==> config.mk <==
export PLATFORM = asap7
export DESIGN_NAME = seven_seg_scan
export DESIGN_NICKNAME = d
export VERILOG_FILES = /design/src/rtl/seven_seg_scan.sv
export SDC_FILE = /design/constraint.sdc
export NUM_CORES = 1
export LEC_CHECK = 0
export ABC_AREA = 1
export ABC_CLOCK_PERIOD_IN_PS = 630
export BUFFER_PORTS_ARGS = -buffer_cell BUFx2_ASAP7_75t_R
export CAP_MARGIN = 30
export CORE_ASPECT_RATIO = 1.75
export CORE_MARGIN = 0.75
export CORE_UTILIZATION = 52
export CORNER = WC
export DETAILED_ROUTE_END_ITERATION = 8
export GPL_ROUTABILITY_DRIVEN = 0
export GPL_TIMING_DRIVEN = 0
export PLACE_DENSITY = 0.72
export RECOVER_POWER = 50
export SETUP_SLACK_MARGIN = 30.0
export SLEW_MARGIN = 20
export SYNTH_ARGS = -nofsm -noshare
export SYNTH_HDL_FRONTEND = slang
export SYNTH_SLANG_ARGS = --single-unit
export TNS_END_PERCENT = 100
==> constraint.sdc <==
# times in ps, capacitances in fF
create_clock -name clk -period 630 [get_ports clk]
set_clock_uncertainty 15 [all_clocks]
set_input_delay 126 -clock clk [delete_from_list [all_inputs] [get_ports clk]]
set_output_delay 126 -clock clk [all_outputs]
set_load 5 [all_outputs]
==> src/rtl/seven_seg_scan.sv <==
// seven_seg_scan: four-digit multiplexed decimal display driver.
// A 14-bit binary value is captured, clamped to 9999, converted to BCD by an
// iterative double-dabble engine and committed to the display register in one
// step. A free-running refresh counter scans the four positions, and optional
// leading-zero blanking replaces leading zeros with 4'hF.
//
// state | meaning
// ------+-------------------------------------------------------------
// IDLE  | ready=1; a load captures value and starts a conversion
// CONV  | ready=0; 14 shift steps, then commit to display on the 15th edge
module seven_seg_scan #(
    parameter int unsigned REFRESH_DIV = 100000
) (
    input  logic        clk,
    input  logic        rst,
    input  logic [13:0] value,
    input  logic        load,
    input  logic        lzb,
    output logic        ready,
    output logic        ovf,
    output logic [3:0]  digit,
    output logic [1:0]  position
);

    localparam int unsigned     CNT_W     = $clog2(REFRESH_DIV);
    localparam logic [CNT_W-1:0] CNT_LAST = CNT_W'(REFRESH_DIV - 1);
    localparam logic [13:0]     MAX_VAL   = 14'd9999;
    localparam logic [3:0]      LAST_STEP = 4'd14;

    typedef enum logic {
        IDLE = 1'b0,
        CONV = 1'b1
    } state_t;

    state_t           state_q;
    logic [29:0]      shift_q;     // {bcd[15:0], bin[13:0]}
    logic [29:0]      shift_d;
    logic [3:0]       step_q;
    logic             pend_ovf_q;
    logic [15:0]      disp_q;
    logic             ovf_q;
    logic [CNT_W-1:0] cnt_q;
    logic [1:0]       pos_q;

    logic             over_d;
    logic [13:0]      clamp_d;

    logic [3:0]       d0, d1, d2, d3;
    logic             z1, z2, z3;

    // Clamp the incoming value so the conversion never needs a fifth digit.
    always_comb begin
        over_d  = (value > MAX_VAL);
        clamp_d = over_d ? MAX_VAL : value;
    end

    // One double-dabble step: add 3 to every BCD nibble >= 5, then shift left.
    always_comb begin
        logic [29:0] adj;
        adj = shift_q;
        for (int i = 0; i < 4; i++) begin
            if (adj[14 + 4*i +: 4] >= 4'd5) begin
                adj[14 + 4*i +: 4] = adj[14 + 4*i +: 4] + 4'd3;
            end
        end
        shift_d = {adj[28:0], 1'b0};
    end

    // Conversion FSM; the display register is only written on the commit edge.
    always_ff @(posedge clk or posedge rst) begin
        if (rst) begin
            state_q    <= IDLE;
            shift_q    <= '0;
            step_q     <= '0;
            pend_ovf_q <= 1'b0;
            disp_q     <= '0;
            ovf_q      <= 1'b0;
        end else begin
            case (state_q)
                IDLE: begin
                    if (load) begin
                        state_q    <= CONV;
                        shift_q    <= {16'd0, clamp_d};
                        step_q     <= '0;
                        pend_ovf_q <= over_d;
                    end
                end
                CONV: begin
                    if (step_q == LAST_STEP) begin
                        state_q <= IDLE;
                        disp_q  <= shift_q[29:14];
                        ovf_q   <= pend_ovf_q;
                    end else begin
                        shift_q <= shift_d;
                        step_q  <= step_q + 4'd1;
                    end
                end
                default: state_q <= IDLE;
            endcase
        end
    end

    // Refresh counter and scan position; independent of the conversion.
    always_ff @(posedge clk or posedge rst) begin
        if (rst) begin
            cnt_q <= '0;
            pos_q <= '0;
        end else if (cnt_q == CNT_LAST) begin
            cnt_q <= '0;
            pos_q <= pos_q + 2'd1;
        end else begin
            cnt_q <= cnt_q + 1'b1;
        end
    end

    // Digit select with leading-zero blanking from the committed digits only.
    always_comb begin
        d0 = disp_q[3:0];
        d1 = disp_q[7:4];
        d2 = disp_q[11:8];
        d3 = disp_q[15:12];
        z3 = (d3 == 4'd0);
        z2 = z3 && (d2 == 4'd0);
        z1 = z2 && (d1 == 4'd0);
        digit = d0;
        case (pos_q)
            2'd0:    digit = d0;
            2'd1:    digit = (lzb && z1) ? 4'hF : d1;
            2'd2:    digit = (lzb && z2) ? 4'hF : d2;
            2'd3:    digit = (lzb && z3) ? 4'hF : d3;
            default: digit = d0;
        endcase
    end

    assign ready    = (state_q == IDLE);
    assign ovf      = ovf_q;
    assign position = pos_q;

endmodule

==> results of run 1 <==
==> logic make-up (layout without fill, tap and decap cells) <==
family	Yosys count	in the layout	synth area share
compound gates	111	111	0.1922
other cells	1	72	0.0006698
xor+xnor	16	16	0.03929
buf+inv	74	123	0.06341
flops	72	72	0.4180
simple gates	195	195	0.2864
==> cells in the mapped netlist, types with 10 or more instances <==
| master | number | area share |
|---|---|---|
| AOI21x1 | 27 | 0.048 |
| OAI21x1 | 44 | 0.079 |
| OA21x2 | 11 | 0.017 |
| NAND2x1 | 55 | 0.074 |
| AND3x1 | 10 | 0.013 |
| XOR2x2 | 15 | 0.037 |
| NOR2x1 | 63 | 0.084 |
| NAND3x1 | 10 | 0.025 |
| AO21x1 | 18 | 0.024 |
| DFFASRHQNx1 | 72 | 0.42 |
| AND2x2 | 21 | 0.028 |
| OR2x2 | 13 | 0.017 |
| INVx1 | 55 | 0.037 |
==> routing by layer <==
layer / track usage / vias up
M1: - / 1652
M7: 0 / -
M6: 0 / 0
M2: 0.1697 / 2339
M4: 0.01935 / 16
M3: 0.2029 / 102
M5: 0.02395 / 0
==> power breakdown <==
part / total, uW / internal, uW / switching [uW] / leakage [uW]
Clock: 74.7 / 36.8 / 37.9 / 0.0312
Sequential: 182 / 150 / 32.2 / 0.163
Combinational: 267 / 121 / 146 / 0.516
==> flip-flops by register name (all words and copies together) (netlist names) <==
name        count
position        2
cnt_q          17
disp_q         16
state_q         1
pend_ovf_q      1
step_q          4
shift_q        30
ovf             1
==> critical path: cells and delay by family, from the launching register on <==
kind	cells	cell delay, ps
AO/OA/AOI/OAI	1	30
flip-flops	1	108
AND/OR/NAND/NOR	5	162
buffers and inverters	1	42
==> area by class of cell <==
class                           count  area [sq um]  share of cell area
Clock buffer                       12         1.502             0.01979
Inverter                           59         2.639             0.03477
Clock inverter                      3        0.2770            0.003650
Tap cell                          108         3.149             0.04150
Tie cell                           72         3.149             0.04150
Sequential cell                    72         27.29              0.3597
Multi-Input combinational cell    322         33.88              0.4465
Buffer                             15         1.502             0.01979
Timing Repair Buffer               34         2.493             0.03285
==> repair_timing <==
action                                  CTS  global route
setup buffers                             1             7
gates resized for setup                   0             2
endpoints found under the setup margin    4             4
pin swaps                                 0             3
gates cloned                              0             0
==> worst max-delay path by stage <==
stage	slack [ps]	cells past startpoint	startpoint	end
2_1_floorplan	159	1	rst	cnt_q[0]
3_3_place_gp	32	2	rst	disp_q[14]
3_5_place_dp	105	8	lzb	digit[0]
4_1_cts	38	7	disp_q[14]	digit[0]
6_report	55	7	disp_q[14]	digit[0]
5_1_grt	31	7	disp_q[9]	digit[0]
==> through the flow <==
| stage | instances | worst slack (ps) | power [uW] | area (sq um) | hold slack, ps |
|---|---|---|---|---|---|
| after global routing | 697 | 30.54 | 546.2 | 75.89 | 47.16 |
| after global placement | 672 | 31.55 | 442.0 | 73.31 | 66.77 |
| after detailed placement | 674 | 105.4 | 447.5 | 73.99 | 67.51 |
| final | 697 | 55.09 | 523.8 | 75.89 | 47.84 |
| after floorplan | 540 | 159.4 | 414.2 | 68.41 | 64.04 |
| after CTS | 690 | 37.76 | 521.2 | 75.85 | 23.33 |
==> impl_metrics.env, run 1 <==
export IMPL_status="complete, no violations"
export IMPL_fp_dieW_microns=9.971
export IMPL_place_detailed_hpwl_microns=838.6
export IMPL_cts_root_buf="BUFx4"
export IMPL_gr_total_overflow=0
export IMPL_ios=26
export IMPL_rr_startpoint="step_q[0]"
export IMPL_rows=54
export IMPL_chipHeight_microns=16.32
export IMPL_slowest_delay_ps=108
export IMPL_final_layout_size_suffix_gt1_frac=0.2377
export IMPL_clock_path_buffers=2
export IMPL_htreeDepth=3
export IMPL_synth_cells=469
export IMPL_dr_pass1_iters=3
export IMPL_rsz0062_at_grt="no"
export IMPL_ys_ff_latch=72
export IMPL_wl_m2_microns=370
export IMPL_cts_sinks=72
export IMPL_grt_pass1_vias=4065
export IMPL_drt_iter0_drc=60
export IMPL_crit_path_cell_trace="NAND2x1 > NOR2x2 > NAND2x2 > NOR3x1 > OAI21x1 > NAND2x1 > BUFx2"
export IMPL_cp_max_fo=4
export IMPL_fmax_mhz=1739
export IMPL_via_count=4109
export IMPL_start_util=0.5317
export IMPL_cts_made_buffers=9
export IMPL_die_area_sq_um=162.8
export IMPL_antennaDiodeCount=0
export IMPL_drc_errors=0
export IMPL_routed_wl_microns=1056
export IMPL_slew_headroom=0.3123
export IMPL_highest_layer="M5"
export IMPL_worst_setup_path_type="register to output port"
export IMPL_cts_hold_buf=0
export IMPL_grt_pass1_wl_microns=1815
export IMPL_synth_cell_types=30
export IMPL_synth_seq_area_share=0.4180
export IMPL_wl_m4_microns=41
export IMPL_grt_max_degree=34
export IMPL_avgSynthCellArea_sq_um=0.1392
export IMPL_finalHoldViolations=0
export IMPL_maxCapViolations=0
export IMPL_routed_via_density=5.895
export IMPL_ys_flop_type="DFFASRHQNx1"
export IMPL_worstPathArrival_ps=434
export IMPL_irDropWorstVdd_uv=1839
export IMPL_tightest_slew_ps=220.1
export IMPL_numPortBuffers=24
export IMPL_core_area_sq_um=122.8
export IMPL_powerDensity_mw_per_mm2=6903
export IMPL_finalSetupViolations=0
export IMPL_reg2reg_depth=8
export IMPL_cp_start_kind="register"
export IMPL_slew_viol_final=0
export IMPL_finalNetCount=603
export IMPL_cpMostUsedCell="NAND2x1"
export IMPL_rrSetupSlack_ps=176
export IMPL_fin_tns_setup_ps=0
export IMPL_synth_cell_area_sq_um=65.30
export IMPL_min_period_ps=574.9
export IMPL_crit_slowest_cell="DFFASRHQNx1"
export IMPL_cts_tree="done"
export IMPL_timing_final_crit_share=0.9126
export IMPL_post_drt_wl_per_cell_microns=1.515
export IMPL_worst_ep_required_time_ps=489
export IMPL_finish_utilization=0.6179
export IMPL_ant_nets=0
export IMPL_async_flop_share=1.000
export IMPL_gr_usage_all_layers=0.08647
export IMPL_power_leakage_uw=0.7101
export IMPL_clk_latency_ps=92
export IMPL_layout_common_cells="72 x DFFASRHQNx1, 72 x TIEHIx1, 63 x NOR2x1"
export IMPL_path_clk_slew_ps=36
export IMPL_wl_m3_microns=627
export IMPL_area_delta_synth_final_pct=16.21
export IMPL_endpoint_kind="output port"
export IMPL_worst_r2r_endpoint="shift_q[9]"
export IMPL_fill_cells=694
export IMPL_hold_path_class="input pin to asynchronous set/reset pin"
export IMPL_yosys_warnings=1
Power figures use the tool's default switching activity.
==> run 2: changes to the inputs <==
Settings changed: ABC_AREA 1 to not set, CTS_BUF_LIST set to BUFx8_ASAP7_75t_R BUFx16f_ASAP7_75t_R, SLEW_MARGIN 20 to 15.
==> impl_metrics.env, run 2 <==
export IMPL_synth_cell_area_sq_um=58.45
export IMPL_irDropWorstVdd_uv=1922
export IMPL_place_inst=598
export IMPL_endpoint="digit[1]"
export IMPL_slew_viol_final=0
export IMPL_die_area_sq_um=147.7
export IMPL_path_clk_slew_ps=22
export IMPL_cp_start_kind="register"
export IMPL_chipHeight_microns=15.53
export IMPL_endpoint_kind="output port"
export IMPL_post_cts_setup_buffers=0
export IMPL_ys_flop_type="DFFASRHQNx1"
export IMPL_cts_tree="done"
export IMPL_drt_iter0_drc=125
export IMPL_reg2reg_depth=6
export IMPL_fin_tns_setup_ps=0
export IMPL_worstPathArrival_ps=446
export IMPL_tightest_slew_ps=232.3
export IMPL_largest_reg_flops=30
export IMPL_numPortBuffers=25
export IMPL_cts_sinks=72
export IMPL_worst_r2r_endpoint="disp_q[13]"
export IMPL_finalNetCount=526
export IMPL_reg_top3="shift_q: 30 flops, cnt_q: 17 flops, disp_q: 16 flops"
export IMPL_maxCapViolations=0
export IMPL_via_count=3986
export IMPL_grt_pass1_vias=3809
export IMPL_multi_input_area_sq_um=26.45
export IMPL_wl_m2_microns=358
export IMPL_routed_wl_microns=1059
export IMPL_synth_common_cells="72 x DFFASRHQNx1, 43 x INVx1, 34 x NAND2x1, 32 x BUFx2, 24 x AO21x1"
export IMPL_top_register="shift_q"
export IMPL_rr_startpoint="state_q"
export IMPL_antennaDiodeCount=0
export IMPL_clk_latency_ps=76
export IMPL_synth_top_area_share=0.4669
export IMPL_gr_usage_all_layers=0.09405
export IMPL_finalSetupViolations=0
export IMPL_avgSynthCellArea_sq_um=0.1469
export IMPL_routed_via_density=6.481
export IMPL_synth_top_cell_by_area="DFFASRHQNx1"
export IMPL_ys_ff_latch=72
export IMPL_yosys_warnings=1
export IMPL_synth_cells=398
export IMPL_grt_max_degree=35
export IMPL_slew_headroom=0.2741
export IMPL_layout_common_cells="72 x DFFASRHQNx1, 72 x TIEHIx1, 59 x BUFx2"
export IMPL_ios=26
export IMPL_area_delta_synth_final_pct=18.06
export IMPL_cts_root_buf="BUFx8"
export IMPL_synth_cell_types=40
export IMPL_cts_hold_buf=0
export IMPL_final_layout_size_suffix_gt1_frac=0.3041
export IMPL_htreeDepth=3
export IMPL_post_drt_wl_per_cell_microns=1.722
export IMPL_hold_path_class="register to register"
export IMPL_worst_setup_path_type="register to output port"
export IMPL_place_detailed_hpwl_microns=816.1
export IMPL_min_period_ps=586.5
export IMPL_power_leakage_uw=0.6417
export IMPL_wl_m4_microns=49
export IMPL_cp_max_fo=5
export IMPL_startpoint="disp_q[14]"
export IMPL_clock_path_buffers=2
export IMPL_ant_nets=0
export IMPL_synth_seq_area_share=0.4669
export IMPL_fin_cells=615
export IMPL_fmax_mhz=1705
export IMPL_seq_area_sq_um=27.29
export IMPL_dr_pass1_iters=4
export IMPL_fp_dieW_microns=9.514
export IMPL_grt_pass1_wl_microns=1777
export IMPL_gr_total_overflow=0
export IMPL_drc_errors=0
export IMPL_timing_final_crit_share=0.9310
export IMPL_start_util=0.5311
export IMPL_fill_cells=595
export IMPL_wl_m3_microns=631
export IMPL_rows=51
export IMPL_cts_made_buffers=9
export IMPL_hold_path_depth=1
export IMPL_status="complete, no violations"
export IMPL_rsz0062_at_grt="no"
export IMPL_finalHoldViolations=0
export IMPL_synth_most_common_cell="DFFASRHQNx1"
export IMPL_postCtsResizedCells=0
export IMPL_async_flop_share=1.000
export IMPL_worst_ep_required_time_ps=489
export IMPL_yosys_top_cells_area="DFFASRHQNx1 47%, NAND2x1 5.1%, BUFx2 4.0%, OA21x2 3.7%, AO21x1 3.6%"
export IMPL_powerDensity_mw_per_mm2=7416
export IMPL_rrSetupSlack_ps=163
export IMPL_core_area_sq_um=110.1
==> run 2: cell count changes in the layout (fill, tap and decap cells not counted), sizes merged, moves of 10 or more <==
cell,before,now
OR3,9,21
AO32,0,13
AND4,0,10
NOR2,66,8
OA211,1,15
BUF,61,75
AOI21,27,6
OAI21,44,14
INV,62,49
OA21,11,21
NAND2,58,34
==> run 2: report_power, final <==
part / internal, uW / switching [uW] / leakage (uW)
registers: 151 / 32.9 / 0.163
clock network: 52.5 / 38.5 / 0.0446
logic: 122 / 115 / 0.434
total: 325 / 187 / 0.642
==> run 2: how the worst min path moves through the flow <==
| stage | startpoint | endpoint | slack, ps |
|---|---|---|---|
| floorplan | shift_q[3] | shift_q[3] | 63 |
| global placement | shift_q[3] | shift_q[3] | 66 |
| detailed placement | shift_q[3] | shift_q[3] | 67 |
| CTS | rst | shift_q[27] | 51 |
| global route | value[5] | shift_q[5] | 70 |
| finish | shift_q[3] | shift_q[3] | 68 |
==> run 2: through the flow <==
step	total power, uW	setup WS [ps]	util	hold slack, ps	instance area, sq um
2_1_floorplan	389.5	131.0	-	62.86	61.56
3_3_place_gp	418.4	35.36	0.6029	65.69	66.35
3_5_place_dp	423.1	78.38	0.6086	67.22	66.98
4_1_cts	513.6	39.27	0.6306	50.89	69.40
5_1_grt	532.1	30.34	0.6271	69.68	69.01
6_report	511.8	43.48	0.6271	68.00	69.01
==> run 2: cells by family (layout without fill, tap and decap cells) <==
logic type / Yosys count / count (layout) / synth area share
AO/OA/AOI/OAI: 112 / 112 / 0.2215
other: 1 / 72 / 0.0007483
AND/OR/NAND/NOR: 118 / 118 / 0.1893
XOR/XNOR: 15 / 15 / 0.04166
flip-flops: 72 / 72 / 0.4669
buffers and inverters: 80 / 124 / 0.07982
==> run 2: layout make-up <==
cell class / instances / share of cell area
tie cells: 72 / 0.04564
clock buffers: 12 / 0.03042
multi-input cells: 245 / 0.3833
well taps: 102 / 0.04310
clock inverters: 4 / 0.004648
plain buffers: 35 / 0.03845
repair buffers: 28 / 0.02979
inverters: 45 / 0.02916
flip-flops and latches: 72 / 0.3955
==> run 2: critical path, stage by stage (launching register included) <==
cell         delay (ps)
DFFASRHQNx1         104
AND5x1               62
AND4x1               42
OA211x2              52
OR4x1                64
BUFx2                46
==> run 2: layer usage <==
layer	vias up	GRT usage	share of wire
M6	0	0	0
M5	0	0.02474	0.019
M2	2291	0.1884	0.34
M1	1527	-	-
M7	-	0	0
M3	145	0.2190	0.60
M4	23	0.02121	0.046
==> run 3: changes to the inputs <==
Settings changed: ABC_CLOCK_PERIOD_IN_PS 630 to 490, PLACE_DENSITY 0.72 to 0.74.
Clock period 630 ps to 490 ps, I/O delays scaled along.
==> impl_metrics.env, run 3 (same netlist as run 2, synthesis figures left out) <==
export IMPL_status="finished, violations left"
export IMPL_violations="slew limit, setup timing"
export IMPL_area_delta_synth_final_pct=19.43
export IMPL_chipHeight_microns=15.53
export IMPL_layout_common_cells="72 x DFFASRHQNx1, 72 x TIEHIx1, 56 x BUFx2"
export IMPL_post_drt_wl_per_cell_microns=1.668
export IMPL_die_area_sq_um=147.7
export IMPL_slew_headroom=-0.05266
export IMPL_multi_input_area_sq_um=26.75
export IMPL_htreeDepth=3
export IMPL_rr_startpoint="state_q"
export IMPL_tightest_slew_ps=336.9
export IMPL_cts_made_buffers=9
export IMPL_powerDensity_mw_per_mm2=9378
export IMPL_cts_sinks=72
export IMPL_worst_setup_path_type="register to output port"
export IMPL_finalHoldViolations=0
export IMPL_finalNetCount=535
export IMPL_ios=26
export IMPL_seq_area_sq_um=27.29
export IMPL_cts_hold_buf=0
export IMPL_via_count=3986
export IMPL_grt_pass1_wl_microns=1739
export IMPL_grt_max_degree=28
export IMPL_slew_viol_final=27
export IMPL_numPortBuffers=25
export IMPL_worstPathArrival_ps=416
export IMPL_power_leakage_uw=0.6580
export IMPL_finalSetupViolations=4
export IMPL_cp_start_kind="register"
export IMPL_worstHoldStart="value[5]"
export IMPL_maxCapViolations=0
export IMPL_top_register="shift_q"
export IMPL_start_util=0.5311
export IMPL_clock_path_buffers=2
export IMPL_fill_cells=566
export IMPL_place_detailed_hpwl_microns=790.9
export IMPL_startpoint="disp_q[15]"
export IMPL_drt_iter0_drc=123
export IMPL_gr_total_overflow=0
export IMPL_wl_m4_microns=44
export IMPL_reg_top3="shift_q: 30 flops, cnt_q: 17 flops, disp_q: 16 flops"
export IMPL_min_period_ps=529.4
export IMPL_rsz0062_at_grt="yes"
export IMPL_finalWorstSetupSlack_ps=-39.42
export IMPL_routed_wl_microns=1039
export IMPL_grt_pass1_vias=3798
export IMPL_cp_max_fo=3
export IMPL_endpoint_kind="output port"
export IMPL_timing_final_crit_share=1.080
export IMPL_fin_tns_setup_ps=-123.6
export IMPL_antennaDiodeCount=0
export IMPL_ant_nets=0
export IMPL_wl_m3_microns=618
export IMPL_worst_ep_required_time_ps=377
export IMPL_fmax_mhz=1889
export IMPL_clk_latency_ps=76
export IMPL_cts_tree="done"
export IMPL_final_layout_size_suffix_gt1_frac=0.3225
export IMPL_cts_root_buf="BUFx8"
export IMPL_core_area_sq_um=110.1
export IMPL_gr_usage_all_layers=0.09129
export IMPL_rows=51
export IMPL_hold_path_class="input pin to register"
export IMPL_fp_dieW_microns=9.514
export IMPL_path_clk_slew_ps=22
export IMPL_largest_reg_flops=30
export IMPL_irDropWorstVdd_uv=2885
export IMPL_hold_ws_ps=45.38
export IMPL_wl_m2_microns=353
export IMPL_dr_pass1_iters=4
export IMPL_drc_errors=0
export IMPL_routed_via_density=6.398
-- run 3: changes by cell type in the layout (fill, tap and decap cells not counted), moves of 2 or more --
cell / before / now
BUFx2: 59 / 56
BUFx8: 12 / 9
BUFx3: 3 / 13
INVx2: 2 / 4
BUFx4f: 0 / 2
-- run 3: where the power goes --
part / switching [uW] / total, uW / internal [uW] / leakage [uW]
combinational: 154 / 320 / 166 / 0.459
sequential: 39.6 / 233 / 194 / 0.163
clock: 48.8 / 101 / 52.4 / 0.0361
total: 242 / 655 / 412 / 0.658
-- run 3: repair_timing --
| item | 4_1_cts | 5_1_grt |
|---|---|---|
| hold endpoints to repair | 0 | 0 |
| endpoints found under the setup margin | 4 | 29 |
| setup buffers | 10 | 0 |
| resized for setup | 8 | 8 |
| pin swaps | 6 | 3 |
-- run 3: final timing paths --
check	depth (start not counted)	slack, ps	to
max	6	-39	digit[0]
min	3	45	shift_q[5]
max reg2reg	6	43	disp_q[13]
min reg2reg	1	69	shift_q[3]
max in group asynchronous	4	50	pend_ovf_q
min in group asynchronous	2	97	cnt_q[11]
-- run 3: area by class of cell --
| type | instances | share of cell area |
|---|---|---|
| clock inverters | 6 | 0.006266 |
| inverters | 45 | 0.02903 |
| flip-flops and latches | 72 | 0.3910 |
| tie cells | 72 | 0.04511 |
| repair buffers | 37 | 0.04073 |
| well taps | 102 | 0.04261 |
| clock buffers | 9 | 0.02256 |
| multi-input cells | 245 | 0.3833 |
| plain buffers | 35 | 0.03947 |
-- run 3: metal layers --
metal | share of wire | global-route usage
M6 | 0 | 0
M5 | 0.021 | 0.02335
M2 | 0.34 | 0.1781
M4 | 0.042 | 0.02149
M7 | 0 | 0
M3 | 0.59 | 0.2161
-- run 3: worst max-delay path: stages (launching register included) --
cell and delay (ps):
DFFASRHQNx1 98, BUFx3 40, AND4x1 26, OR3x1 43, OA211x2 54, OR3x1 43
BUFx3 37
-- run 3: through the flow --
step / setup WS [ps] / power (uW) / util / instances / area [sq um]
2_1_floorplan: 40.18 / 500.7 / - / 469 / 61.57
3_3_place_gp: -75.63 / 537.1 / 0.6031 / 596 / 66.37
3_5_place_dp: -5.257 / 542.2 / 0.6088 / 598 / 67.00
4_1_cts: -39.12 / 655.6 / 0.6365 / 623 / 70.04
5_1_grt: -50.42 / 680.0 / 0.6343 / 623 / 69.81
6_report: -39.42 / 654.7 / 0.6343 / 623 / 69.81
